`src/rtl/reaction_timer_ctrl.sv`:
```
// reaction_timer_ctrl: DE10-Lite reaction-timer game controller.
// Holds the game FSM, a ms-tick prescaler, an LFSR random start delay,
// an N-digit saturating BCD reaction counter and a best-score register.
// Optional feature macro: FALSE_START_EN (enables the FALSE_START state).
module reaction_timer_ctrl #(
    parameter int unsigned N_DIGITS     = 4,
    parameter int unsigned TICK_DIV     = 50000,
    parameter int unsigned MIN_DELAY_MS = 1000,
    parameter int unsigned DELAY_BITS   = 11,
    parameter int unsigned FS_HOLD_MS   = 2000
) (
    input  logic                  MAX10_CLK1_50,
    input  logic                  reset_n,
    input  logic                  key_start_n,
    input  logic                  key_clear_n,
    input  logic                  sw_attract,
    output logic [4*N_DIGITS-1:0] digits,
    output logic [N_DIGITS-1:0]   digit_blank,
    output logic [2:0]            state_code,
    output logic                  go_led,
    output logic                  new_record
);

    localparam int unsigned DW      = 4 * N_DIGITS;
    localparam int unsigned PW      = (TICK_DIV > 1) ? $clog2(TICK_DIV) : 1;
    localparam int unsigned DLY_MAX = MIN_DELAY_MS + (2 ** DELAY_BITS) - 1;
    localparam int unsigned CNT_MAX = (DLY_MAX > FS_HOLD_MS) ? DLY_MAX : FS_HOLD_MS;
    localparam int unsigned CW      = $clog2(CNT_MAX + 1);
    localparam logic [DW-1:0] BCD_ALL9 = {N_DIGITS{4'h9}};
    localparam logic [DW-1:0] BCD_ALLE = {N_DIGITS{4'hE}};
    localparam logic [15:0]   LFSR_SEED = 16'hACE1;

    typedef enum logic [2:0] {
        S_IDLE        = 3'b000,
        S_DELAYING    = 3'b001,
        S_TIMING      = 3'b010,
        S_DISPLAYING  = 3'b011,
        S_ATTRACT     = 3'b100,
        S_FALSE_START = 3'b101
    } state_t;

    state_t          r_state, w_next;
    logic [1:0]      r_start_sync, r_clear_sync, r_attr_sync;
    logic            r_start_prev, r_clear_prev, r_start_press, r_clear_press;
    logic [15:0]     r_lfsr;
    logic [PW-1:0]   r_presc;
    logic [CW-1:0]   r_cnt, w_cnt_nxt, w_delay_load;
    logic [DW-1:0]   r_bcd, w_bcd_nxt, w_bcd_inc;
    logic [DW-1:0]   r_score, w_score_nxt, r_best, w_best_nxt;
    logic [DW-1:0]   w_digits_nxt;
    logic [N_DIGITS-1:0] w_blank_nxt;
    logic            w_rec_nxt, w_carry;
    logic            w_start_p, w_clear_p, w_attract, w_tick;

    // Two-flop synchronizers for the raw pins
    always_ff @(posedge MAX10_CLK1_50 or negedge reset_n) begin
        if (!reset_n) begin
            r_start_sync <= 2'b11;
            r_clear_sync <= 2'b11;
            r_attr_sync  <= 2'b00;
        end else begin
            r_start_sync <= {r_start_sync[0], key_start_n};
            r_clear_sync <= {r_clear_sync[0], key_clear_n};
            r_attr_sync  <= {r_attr_sync[0], sw_attract};
        end
    end

    // Registered falling-edge detect producing one-cycle press pulses
    always_ff @(posedge MAX10_CLK1_50 or negedge reset_n) begin
        if (!reset_n) begin
            r_start_prev  <= 1'b1;
            r_clear_prev  <= 1'b1;
            r_start_press <= 1'b0;
            r_clear_press <= 1'b0;
        end else begin
            r_start_prev  <= r_start_sync[1];
            r_clear_prev  <= r_clear_sync[1];
            r_start_press <= r_start_prev & ~r_start_sync[1];
            r_clear_press <= r_clear_prev & ~r_clear_sync[1];
        end
    end

    // Clear beats start when both arrive together
    assign w_clear_p    = r_clear_press;
    assign w_start_p    = r_start_press & ~r_clear_press;
    assign w_attract    = r_attr_sync[1];
    assign w_tick       = (r_presc == PW'(TICK_DIV - 1));
    assign w_delay_load = CW'(MIN_DELAY_MS) + CW'(r_lfsr[DELAY_BITS-1:0]);

    // Fibonacci LFSR x^16+x^14+x^13+x^11+1, shifts every cycle
    always_ff @(posedge MAX10_CLK1_50 or negedge reset_n) begin
        if (!reset_n) r_lfsr <= LFSR_SEED;
        else          r_lfsr <= {r_lfsr[14:0], r_lfsr[15] ^ r_lfsr[13] ^ r_lfsr[12] ^ r_lfsr[10]};
    end

    // Millisecond prescaler, restarted on every state change
    always_ff @(posedge MAX10_CLK1_50 or negedge reset_n) begin
        if (!reset_n)                         r_presc <= '0;
        else if (w_next != r_state || w_tick) r_presc <= '0;
        else                                  r_presc <= r_presc + PW'(1);
    end

    // BCD ripple-carry increment of the live counter
    always_comb begin
        w_bcd_inc = r_bcd;
        w_carry   = 1'b1;
        for (int i = 0; i < int'(N_DIGITS); i++) begin
            if (w_carry) begin
                if (r_bcd[4*i +: 4] == 4'd9) begin
                    w_bcd_inc[4*i +: 4] = 4'd0;
                end else begin
                    w_bcd_inc[4*i +: 4] = r_bcd[4*i +: 4] + 4'd1;
                    w_carry             = 1'b0;
                end
            end
        end
    end

    // Next-state and datapath next values; attract overrides everything
    always_comb begin
        w_next      = r_state;
        w_cnt_nxt   = r_cnt;
        w_bcd_nxt   = r_bcd;
        w_score_nxt = r_score;
        w_best_nxt  = r_best;
        w_rec_nxt   = 1'b0;
        if (w_attract) begin
            w_next = S_ATTRACT;
        end else begin
            case (r_state)
                S_IDLE: begin
                    if (w_start_p) begin
                        w_next    = S_DELAYING;
                        w_cnt_nxt = w_delay_load;
                    end
                end
                S_DELAYING: begin
                    if (w_clear_p) begin
                        w_next = S_IDLE;
`ifdef FALSE_START_EN
                    end else if (w_start_p) begin
                        w_next    = S_FALSE_START;
                        w_cnt_nxt = CW'(FS_HOLD_MS);
`endif
                    end else if (w_tick) begin
                        if (r_cnt == CW'(1)) begin
                            w_next    = S_TIMING;
                            w_bcd_nxt = '0;
                        end else begin
                            w_cnt_nxt = r_cnt - CW'(1);
                        end
                    end
                end
                S_TIMING: begin
                    if (w_clear_p) begin
                        w_next = S_IDLE;
                    end else if (w_start_p) begin
                        w_next      = S_DISPLAYING;
                        w_score_nxt = r_bcd;
                        if (r_bcd < r_best) begin
                            w_best_nxt = r_bcd;
                            w_rec_nxt  = 1'b1;
                        end
                    end else if (w_tick && r_bcd != BCD_ALL9) begin
                        w_bcd_nxt = w_bcd_inc;
                    end
                end
                S_DISPLAYING: begin
                    if (w_clear_p) begin
                        w_next = S_IDLE;
                    end else if (w_start_p) begin
                        w_next    = S_DELAYING;
                        w_cnt_nxt = w_delay_load;
                    end
                end
`ifdef FALSE_START_EN
                S_FALSE_START: begin
                    if (w_clear_p) begin
                        w_next = S_IDLE;
                    end else if (w_tick) begin
                        if (r_cnt == CW'(1)) w_next = S_IDLE;
                        else                 w_cnt_nxt = r_cnt - CW'(1);
                    end
                end
`endif
                S_ATTRACT: w_next = S_IDLE;
                default:   w_next = S_IDLE;
            endcase
        end
    end

    // Display contents for the state being entered
    always_comb begin
        w_digits_nxt = '0;
        w_blank_nxt  = '0;
        case (w_next)
            S_IDLE:        w_digits_nxt = w_best_nxt;
            S_DELAYING:    w_blank_nxt  = '1;
            S_TIMING:      w_digits_nxt = w_bcd_nxt;
            S_DISPLAYING:  w_digits_nxt = w_score_nxt;
            S_FALSE_START: w_digits_nxt = BCD_ALLE;
            S_ATTRACT:     w_blank_nxt  = '1;
            default:       w_blank_nxt  = '1;
        endcase
    end

    // State, datapath and registered outputs
    always_ff @(posedge MAX10_CLK1_50 or negedge reset_n) begin
        if (!reset_n) begin
            r_state     <= S_IDLE;
            r_cnt       <= '0;
            r_bcd       <= '0;
            r_score     <= '0;
            r_best      <= BCD_ALL9;
            digits      <= BCD_ALL9;
            digit_blank <= '0;
            state_code  <= 3'b000;
            go_led      <= 1'b0;
            new_record  <= 1'b0;
        end else begin
            r_state     <= w_next;
            r_cnt       <= w_cnt_nxt;
            r_bcd       <= w_bcd_nxt;
            r_score     <= w_score_nxt;
            r_best      <= w_best_nxt;
            digits      <= w_digits_nxt;
            digit_blank <= w_blank_nxt;
            state_code  <= w_next;
            go_led      <= (w_next == S_TIMING);
            new_record  <= w_rec_nxt;
        end
    end

endmodule

```
`config.mk`:
```
export PLATFORM = ihp-sg13g2
export DESIGN_NAME = reaction_timer_ctrl
export DESIGN_NICKNAME = d
export VERILOG_FILES = /design/src/rtl/reaction_timer_ctrl.sv
export SDC_FILE = /design/constraint.sdc
export NUM_CORES = 1
export LEC_CHECK = 0
export ABC_AREA = 1
export ABC_CLOCK_PERIOD_IN_PS = 2200
export CORE_MARGIN = 30
export CORE_UTILIZATION = 44
export CTS_CLUSTER_DIAMETER = 150
export DETAILED_ROUTE_END_ITERATION = 6
export DONT_BUFFER_PORTS = 1
export PLACE_DENSITY = 0.68
export SLEW_MARGIN = 5
export SYNTH_ARGS = -nofsm -noshare
export SYNTH_HDL_FRONTEND = slang
export SYNTH_SLANG_ARGS = --single-unit
export TNS_END_PERCENT = 5
```
`constraint.sdc`:
```
create_clock -name MAX10_CLK1_50 -period 2.2 [get_ports MAX10_CLK1_50]
set_input_delay 0.44 -clock MAX10_CLK1_50 [delete_from_list [all_inputs] [get_ports MAX10_CLK1_50]]
set_output_delay 0.44 -clock MAX10_CLK1_50 [all_outputs]
set_load 0.01 [all_outputs]
```
==> key figures, run 1 <==
Run status
  – Status: finished with violations
  – Failing checks: fanout limit

GRT
  – Initial antenna violation count: 0
  – GR Util All Layers: 5.48%
  – Global-route wire length before repair: 31200 um
  – Largest net degree at the start of global routing: 125
  – Vias in the first global route: ~5100
  – GRT overflow: 0

Detailed routing
  – Drt total wl: 19200 um
  – Post-route ant nets: 0
  – DR DRC count: 0
  – WL/cell: approximately 24 um
  – Drt first pass iters: 4
  – Number of DRC markers in iteration 0: 228
  – Via count: 4937
  – Vias per std cell: a little over 6

STA
  – Worst Hold Slack: 0.0958 ns
  – Post-route setup TNS: 0 ns
  – Max Clk Rate: 498 MHz
  – Worst Tran Pin Value: around 0.31 ns
  – Max-fanout violation count: 1
  – Setup Skew: 0.0112 ns
  – Max_slew headroom: 87.6%
  – Finish-stage setup viols: 0
  – Final period utilization: 91.4%
  – Post-route minimum period: 2.01 ns
  – RSZ-0062 raised after global routing: false
  – Worst setup margin: between 0.15 and 0.2 ns
  – Pins over their slew limit: 0
  – Final Hold Viols: 0

Synth
  – Syn_area_per_cell: 14.9 sq um
  – Yosys cell types: 34
  – Syn Nets: 763
  – Sequential area share after synthesis: 53.9%
  – Ys flop type: dfrbpq_1
  – Mapped Area: 0.0113 sq mm
  – Area contributors post-synth: dfrbpq_1, nand2_1, inv_1, nor2_1, o21ai_1
  – Ys Warns: 1
  – Post-synth top area share: a little over half
  – FF+latch count, synth: 124
  – Post-synth top area cell: dfrbpq_1
  – Syn Inst Count: 758

Floorplan
  – Placeable Area: 0.0253 sq mm
  – Initial Util: 44.5%
  – Die H: 220 um
  – Die ar.: 0.0484 sq mm
  – # Taps: 0
  – I/O Pins: 30
  – Num rows: 42
  – Die width: 220 um

CTS
  – Post-CTS setup buffer count: 0
  – Clock latency on the worst-skew pair: 0.37 ns
  – # clock sinks: 124
  – CTS Buf Count: just under 50
  – Clock H-tree levels: 5
  – Hold Buf Count CTS: 0
  – Clk slew on worst S/H paths: roughly 0.020 ns
  – Root Driver: buf_8
  – CTS tree: done
  – Longest Clk Path Bufs: 3
  – Post-CTS Resized: 0

Place
  – Port Buffers: 0
  – Post-detail-place hpwl: approximately 13000 um
  – Post-Place Cells: 759
  – Dpl cell area: 0.0112 sq mm
  – Placer Congestion: 0.497
  – Pre-CTS WS: 0.252 ns

Power
  – Max IR drop VDD: ~27000 uV
  – Pleak: 862 nW
  – Cell area power density: 490 mW/mm^2
  – Total power: 6.25 mW

Worst setup path
  – Crit path required time: ~2.5 ns
  – Startpoint of the worst-slack reg-to-reg timing path: r_presc[1]$_DFF_PN0_
  – CP max FO: 8
  – WP data arrival: 2.26 ns
  – Worst setup path end: digits[5]$_DFF_PN0_
  – Crit path kind: flop to flop
  – End of the worst register-to-register path: digits[5]$_DFF_PN0_
  – Crit path from: r_presc[1]$_DFF_PN0_
  – CP startpoint kind: flop
  – Setup crit end kind: flop
  – Worst reg2reg setup slack: 0.19 ns
  – Reg2reg path depth: 13

Layout
  – Share of cells above drive strength 1: 10.9%
  – Final cell count without fillers: 815
  – Final Instance Area: ~0.013 sq mm
  – Most common cell after layout, fill and taps aside: nand2_1
  – Final core area utilization: 50.4%
  – # nets final: 818
  – Commonest non-fill, non-tap cells in the layout: nand2_1, dfrbpq_1, inv_1
  – Antenna diodes: 0
  – Synthesis-to-finish area growth: 13.2%

Hold path
  – Hold crit path type: primary input to flop

Job
  – Max Cap Viol: 0
[cells in the mapped netlist (11+ instances only)]
cell type,n
nor2b_1,11
and2_1,11
o21ai_1,55
nand3_1,47
a22oi_1,17
nand2_1,163
buf_1,13
a21oi_1,36
nor2_1,74
nor3_1,12
dfrbpq_1,124
inv_1,105
[registers in the layout, summed over array words and instances (netlist names)]
name / cells
digits: 16
r_bcd: 16
r_best: 16
r_lfsr: 16
r_presc: 16
r_score: 16
r_cnt: 12
r_state: 3
r_attr_sync: 2
r_clear_sync: 2
r_start_sync: 2
digit_blank: 1
go_led: 1
new_record: 1
r_clear_press: 1
r_clear_prev: 1
r_start_press: 1
r_start_prev: 1
[worst max-delay path, stage by stage, from the launching register on]
cell and delay (ns):
dfrbpq_1 0.19, nand3_1 0.12, nor2b_2 0.15, nand3b_1 0.30, nor2_2 0.15, o21ai_1 0.08, nand2_1 0.06, nand2_2 0.06
nand2_1 0.09, nand2_2 0.10, inv_2 0.14, buf_1 0.23, nand3_1 0.15, nand2_1 0.06
[layout make-up]
| cell class | instances | area, sq um |
|---|---|---|
| Inverter | 113 | 633 |
| Sequential cell | 124 | 6070 |
| Fill cell | 1429 | 12500 |
| Clock buffer | 49 | 1500 |
| Timing Repair Buffer | 29 | 214 |
| Clock inverter | 4 | 21.8 |
| Multi-Input combinational cell | 496 | 4310 |
[metal layers]
metal | vias up | part of all wire (%) | wire length [um] | track usage (%)
Metal5 | - | 0 | 0 | 0
Metal1 | 2627 | - | - | -
Metal3 | 92 | 46 | 8950 | 9.35
Metal4 | 0 | 2.5 | 484 | 0.00903
Metal2 | 2218 | 51 | 9810 | 12.9
[worst min path at each step]
stage,cells past startpoint,end,from,slack [ns]
floorplan,0,r_attr_sync[1]$_DFF_PN0_,r_attr_sync[0]$_DFF_PN0_,0.18
global placement,0,r_clear_sync[1]$_DFF_PN1_,r_clear_sync[0]$_DFF_PN1_,0.19
detailed placement,0,r_clear_sync[1]$_DFF_PN1_,r_clear_sync[0]$_DFF_PN1_,0.19
CTS,0,r_attr_sync[0]$_DFF_PN0_,sw_attract,0.08
global route,0,r_attr_sync[0]$_DFF_PN0_,sw_attract,0.04
finish,0,r_attr_sync[0]$_DFF_PN0_,sw_attract,0.1
[power by group]
| group | switching, mW | internal, mW |
|---|---|---|
| combinational | 0.0722 | 0.0410 |
| clock | 0.840 | 2.16 |
| sequential | 0.0354 | 3.11 |
| total | 0.947 | 5.31 |
[logic make-up after synthesis]
logic type / count (synthesis) / synth area share, %
simple gates: 374 / 27.5
buf+inv: 138 / 7.83
flops: 124 / 53.9
compound gates: 113 / 9.56
xor+xnor: 9 / 1.16
No activity file was read; power rests on OpenSTA's default activity.
==> run 2: changes to the inputs <==
Settings changed: ABC_AREA 1 to not set.
==> run 2 against run 1 <==
Net effect:
- the flow still finishes with violations (fanout limit)
- sequential power hardly changed
- critical endpoint is now digits[10]$_DFF_PN0_
- clock skew is 0.0050 ns lower
- critical path type unchanged
- core utilization is 0.48 points higher
- die area is 1.0% lower
- final area is 2.0% lower
==> key figures, run 2 <==
Layout
  – Synthesis-to-finish area growth: 12.5%
  – Fillers: 1342
  – Multi-input logic area: 0.00432 sq mm
  – Most common cell after layout, fill and taps aside: dfrbpq_1
  – Share of cells above drive strength 1: under 10%
  – Final cell count without fillers: 705
  – # nets final: 708
  – Antenna diodes: 0
  – Final core area utilization: 50.9%
  – Register Area: 0.00607 sq mm
  – Commonest non-fill, non-tap cells in the layout: dfrbpq_1, o21ai_1, nand2_1

Synth
  – Ys Warns: 1
  – Syn_area_per_cell: roughly 17 sq um
  – Post-synth top area share: ~55%
  – Syn Nets: about 670
  – Ys flop type: dfrbpq_1
  – Top post-synthesis cells by count: dfrbpq_1, o21ai_1, nand2_1
  – Most common cell in the synthesized netlist: dfrbpq_1
  – FF+latch count, synth: about 120
  – Yosys cell types: 35
  – Sequential area share after synthesis: 54.7%
  – Post-synth top area cell: dfrbpq_1
  – Mapped Area: 0.0111 sq mm
  – Syn Inst Count: 660
  – Area contributors post-synth: dfrbpq_1, o21ai_1, nand2_1, nor2_1, inv_1

GRT
  – GR Util All Layers: 5.47%
  – GRT overflow: 0
  – Vias in the first global route: 4871
  – Largest net degree at the start of global routing: 125
  – Global-route wire length before repair: 30900 um
  – Initial antenna violation count: 0

Worst setup path
  – CP max stage delay: 0.40 ns
  – CP startpoint kind: flop
  – Worst path cell trace: nand2b_1 > nor4_2 > nand4_1 > nand4_1 > nand2b_1 > nand3_1 > a21oi_1 > nand2b_1
  – Crit path kind: flop to flop
  – CP max FO: 8
  – Cell family with most CP delay: simple AND/OR/NAND/NOR gates
  – Setup crit end kind: flop
  – WP data arrival: 2.24 ns
  – CP dominant cell by count: nand2b_1
  – Worst reg2reg setup slack: 0.21 ns
  – Buffers & Inverters on Critical Path: 0
  – Crit path required time: 2.44 ns
  – CP max stage cell: nand4_1

Floorplan
  – Num rows: 41
  – # Taps: 0
  – Die ar.: 0.0479 sq mm
  – Die width: 219 um
  – I/O Pins: 30
  – Initial Util: 45.3%
  – Placeable Area: ~0.025 sq mm
  – Die H: roughly 220 um

Detailed routing
  – WL/cell: 27.7 um
  – WL Metal2: 9970 um
  – DR DRC count: 0
  – Drt first pass iters: 6
  – Vias per std cell: 6.82
  – Post-route ant nets: 0
  – Metal4 wire len: 1020 um
  – Number of DRC markers in iteration 0: 287
  – Drt total wl: around 20000 um
  – Via count: around 4800
  – DR WL Metal3: between 8000 and 9000 um

CTS
  – # clock sinks: 124
  – Root Driver: buf_8
  – Post-CTS Resized: 0
  – Longest Clk Path Bufs: 3
  – Hold Buf Count CTS: 0
  – Post-CTS setup buffer count: 0
  – Clock H-tree levels: 5
  – Clk slew on worst S/H paths: 0.02 ns
  – CTS tree: done
  – Clock latency on the worst-skew pair: 0.36 ns
  – CTS Buf Count: 49

STA
  – Setup Skew: 0.00619 ns
  – Finish-stage setup viols: 0
  – Final Hold Viols: 0
  – Post-route minimum period: between 1.5 and 2 ns
  – Pins over their slew limit: 0
  – Post-route setup TNS: 0 ns
  – Max Clk Rate: 502 MHz
  – RSZ-0062 raised after global routing: false
  – Worst Tran Pin Value: 0.451 ns
  – Final period utilization: 90.6%
  – Max_slew headroom: 82.0%
  – Max-fanout violation count: 1

Power
  – Max IR drop VDD: between 10000 and 15000 uV
  – Pleak: roughly 840 nW
  – Psw: between 0.9 and 1 mW
  – Reg power frac: 50.4%
  – Power Internal: about 5.3 mW
  – Combinational share of power: between 1.5 and 2%
  – Cell area power density: 500 mW/mm^2
  – Sw frac: 15.1%
  – Power share of the clock group: 47.8%

Job
  – Max Cap Viol: 0

Run status
  – Status: finished with violations
  – Failing checks: fanout limit

Place
  – Placer Congestion: 0.490
  – Port Buffers: 0
  – Post-Place Cells: 652
  – Post-detail-place hpwl: 13800 um

Hold path
  – Hold crit path type: primary input to flop
-- run 2: cell count changes after synthesis, sizes merged, moves of 9 or more --
cell,previous run,this run
buf,25,42
inv,113,59
mux2,0,14
nand2,172,65
nand3,47,27
nand4,7,16
nor2,83,53
nor4,3,12
o21ai,55,70
or2,2,13
xnor2,5,14
xor2,4,15
-- run 2: power by group through the flow --
stage / Combinational, mW / Clock (mW) / Sequential [mW]
after floorplan: 0.0957 / 0 / 3.15
after global placement: 0.102 / 0 / 3.17
after detailed placement: 0.106 / 0 / 3.17
after CTS: 0.107 / 3.02 / 3.15
after global routing: 0.120 / 3.13 / 3.16
final: 0.107 / 2.99 / 3.16
-- run 2: path summary, 6_finish.rpt --
| kind | startpoint | to | depth (start not counted) |
|---|---|---|---|
| max reg2reg | r_bcd[2]$_DFF_PN0_ | digits[10]$_DFF_PN0_ | 8 |
| min in group asynchronous | reset_n | r_clear_sync[0]$_DFF_PN1_ | 0 |
| max | r_bcd[2]$_DFF_PN0_ | digits[10]$_DFF_PN0_ | 8 |
| min | sw_attract | r_attr_sync[0]$_DFF_PN0_ | 0 |
| min reg2reg | r_clear_sync[0]$_DFF_PN1_ | r_clear_sync[1]$_DFF_PN1_ | 0 |
| max in group asynchronous | reset_n | r_score[6]$_DFF_PN0_ | 0 |
-- run 2: worst reg2reg max path, stage delays in order, from the launching register on --
cell      delay [ns]
dfrbpq_1        0.25
nand2b_1        0.17
nor4_2          0.29
nand4_1         0.40
nand4_1         0.31
nand2b_1        0.16
nand3_1         0.13
a21oi_1         0.10
nand2b_1        0.08
-- run 2: layout make-up --
class	count	area share, %
Timing Repair Buffer	34	2.02
Multi-Input combinational cell	435	34.6
Clock inverter	4	0.174
Inverter	59	2.60
Sequential cell	124	48.6
Clock buffer	49	12.0
-- run 2: routing by layer --
metal	up-vias	share of wire, %	global-route usage, %
Metal5	-	0.21	0
Metal4	2	5.2	0.309
Metal3	167	44	8.62
Metal2	2221	51	13.5
Metal1	2415	-	-
-- run 2: cells by family after synthesis --
group	count (synthesis)	share of synthesized area, %
mux	14	2.29
flops	124	54.7
buf+inv	101	6.43
compound gates	128	11.3
xor+xnor	29	3.79
simple gates	264	21.5
-- run 2: stage by stage --
step                      area, sq um  power [mW]  hold slack (ns)  setup slack, ns
final                           12500        6.25            0.109            0.207
after global routing            12500        6.41           0.0817           0.0377
after CTS                       12500        6.28           0.0921            0.225
after detailed placement        11000        3.28            0.184            0.238
after global placement          11000        3.27            0.184            0.233
after floorplan                 11100        3.25            0.184            0.653
==> run 3: changes to the inputs <==
Settings changed: CTS_BUF_LIST set to sg13g2_buf_8.
==> run 3 against run 2 <==
Net effect:
- clock skew about the same
- via count decreased by 0.98%
- highest routed layer is now Metal4
- flip-flop and latch count unchanged
- non-clock buffer count unchanged
- the flow still finishes with violations (fanout limit)
- global-route usage hardly changed
- fmax grew 1.3%
- register-to-register slack improved by 0.03 ns
- critical path type unchanged
- power fell by 9.8%
==> key figures, run 3 (synthesized netlist as in run 2, its figures left out) <==
STA
  – Post-route minimum period: approximately 2.0 ns
  – Max-fanout violation count: 1
  – Setup Skew: 0.00581 ns
  – Finish-stage setup viols: 0
  – Max Clk Rate: 508 MHz
  – Worst Tran Pin Value: 0.378 ns
  – Max_slew headroom: 84.9%
  – Final Hold Viols: 0
  – RSZ-0062 raised after global routing: false
  – Final period utilization: around 89%
  – Post-route setup TNS: 0 ns
  – Pins over their slew limit: 0

Worst setup path
  – Worst reg2reg setup slack: 0.23 ns
  – Worst setup path end: digits[10]$_DFF_PN0_
  – CP dominant cell by count: nand2b_1
  – CP startpoint kind: flop
  – End of the worst register-to-register path: digits[10]$_DFF_PN0_
  – Crit path from: r_bcd[2]$_DFF_PN0_
  – Startpoint of the worst-slack reg-to-reg timing path: r_bcd[2]$_DFF_PN0_
  – Setup crit end kind: flop
  – CP max stage cell: nand4_1
  – Worst path cell trace: nand2b_1 > nor4_2 > nand4_1 > nand4_1 > nand2b_1 > nand3_1 > a21oi_1 > nand2b_1
  – WP data arrival: 2.15 ns
  – Crit path kind: flop to flop
  – CP max FO: 8
  – Crit path required time: 2.38 ns
  – CP max stage delay: 0.40 ns
  – Reg2reg path depth: 8

Detailed routing
  – Drt total wl: 19400 um
  – DR DRC count: 0
  – Drt first pass iters: 4
  – Via count: 4758
  – Metal4 wire len: 1010 um
  – WL Metal2: 10100 um
  – WL/cell: 27.6 um
  – Post-route ant nets: 0
  – Number of DRC markers in iteration 0: 261
  – Vias per std cell: 6.75
  – DR WL Metal3: 8350 um

CTS
  – Root Driver: buf_8
  – Clk slew on worst S/H paths: roughly 0.020 ns
  – CTS Buf Count: 49
  – Longest Clk Path Bufs: 3
  – Clock H-tree levels: 5
  – Hold Buf Count CTS: 0
  – CTS tree: done
  – Post-CTS Resized: 0
  – # clock sinks: roughly 120
  – Post-CTS setup buffer count: 0
  – Clock latency on the worst-skew pair: 0.30 ns

Floorplan
  – Initial Util: a little under half
  – Num rows: 41
  – # Taps: 0
  – Die H: 219 um
  – Die width: 219 um
  – Placeable Area: between 0.02 and 0.025 sq mm
  – Die ar.: 0.0479 sq mm
  – I/O Pins: 30

GRT
  – GR Util All Layers: 5.46%
  – Initial antenna violation count: 0
  – GRT overflow: 0
  – Vias in the first global route: 4845
  – Largest net degree at the start of global routing: 125
  – Global-route wire length before repair: 30700 um

Layout
  – Commonest non-fill, non-tap cells in the layout: dfrbpq_1, o21ai_1, nand2_1
  – Share of cells above drive strength 1: just over 9%
  – Antenna diodes: 0
  – Final Instance Area: 0.0122 sq mm
  – Final core area utilization: 49.5%
  – Multi-input logic area: 0.00432 sq mm
  – Fillers: ~1400
  – # nets final: between 700 and 800
  – Synthesis-to-finish area growth: 9.36%
  – Register Area: 0.00607 sq mm
  – Final cell count without fillers: 705
  – Most common cell after layout, fill and taps aside: dfrbpq_1

Hold path
  – Hold crit path type: primary input to flop
  – Hold depth: 0

Power
  – Pleak: 848 nW
  – Cell area power density: 464 mW/mm^2
  – Total power: 5.64 mW
  – Max IR drop VDD: 9180 uV

Place
  – Port Buffers: 0
  – Dpl cell area: around 0.011 sq mm
  – Post-Place Cells: roughly 650
  – Placer Congestion: between 0.4 and 0.5
  – Post-detail-place hpwl: 13800 um

Job
  – Max Cap Viol: 0

Run status
  – Status: finished with violations
  – Failing checks: fanout limit
-- run 3: changes by cell type in the layout (fill, tap and decap cells not counted) --
| cell | previous run | this run |
|---|---|---|
| buf_16 | 16 | 0 |
| buf_8 | 33 | 49 |
-- run 3: cell type report --
cell class / instances / share of cell area (%)
repair buffers: 34 / 2.08
multi-input cells: 435 / 35.6
clock buffers: 49 / 9.51
clock inverters: 4 / 0.179
inverters: 59 / 2.67
flip-flops and latches: 124 / 50.0
-- run 3: worst min-delay path by stage --
| stage | start | to | slack (ns) |
|---|---|---|---|
| 2_1_floorplan | r_attr_sync[0]$_DFF_PN0_ | r_attr_sync[1]$_DFF_PN0_ | 0.18 |
| 3_3_place_gp | r_start_sync[0]$_DFF_PN1_ | r_start_sync[1]$_DFF_PN1_ | 0.18 |
| 3_5_place_dp | r_clear_sync[0]$_DFF_PN1_ | r_clear_sync[1]$_DFF_PN1_ | 0.18 |
| 4_1_cts | sw_attract | r_attr_sync[0]$_DFF_PN0_ | 0.16 |
| 5_1_grt | sw_attract | r_attr_sync[0]$_DFF_PN0_ | 0.14 |
| 6_report | sw_attract | r_attr_sync[0]$_DFF_PN0_ | 0.17 |
-- run 3: power breakdown --
group	internal (mW)	total [mW]	switching, mW
clock network	1.63	2.38	0.752
logic	0.0451	0.107	0.0615
registers	3.11	3.15	0.0457
-- run 3: metrics by stage --
stage	setup slack, ns	hold WS [ns]
detailed placement	0.238	0.184
floorplan	0.653	0.184
global placement	0.233	0.184
CTS	0.225	0.156
finish	0.232	0.171
global route	0.0381	0.143
-- run 3: metal layers --
| layer | part of all wire [%] | vias up | track usage, % |
|---|---|---|---|
| Metal4 | 5.2 | 0 | 0.209 |
| Metal3 | 43 | 138 | 8.59 |
| Metal1 | - | 2417 | - |
| Metal5 | 0 | - | 0 |
| Metal2 | 52 | 2203 | 13.6 |
-- run 3: critical path, delay by kind of cell, from the launching register on --
| kind | cells | cell delay [ns] |
|---|---|---|
| AND/OR/NAND/NOR | 7 | 1.50 |
| AO/OA/AOI/OAI | 1 | 0.10 |
| flip-flops | 1 | 0.24 |
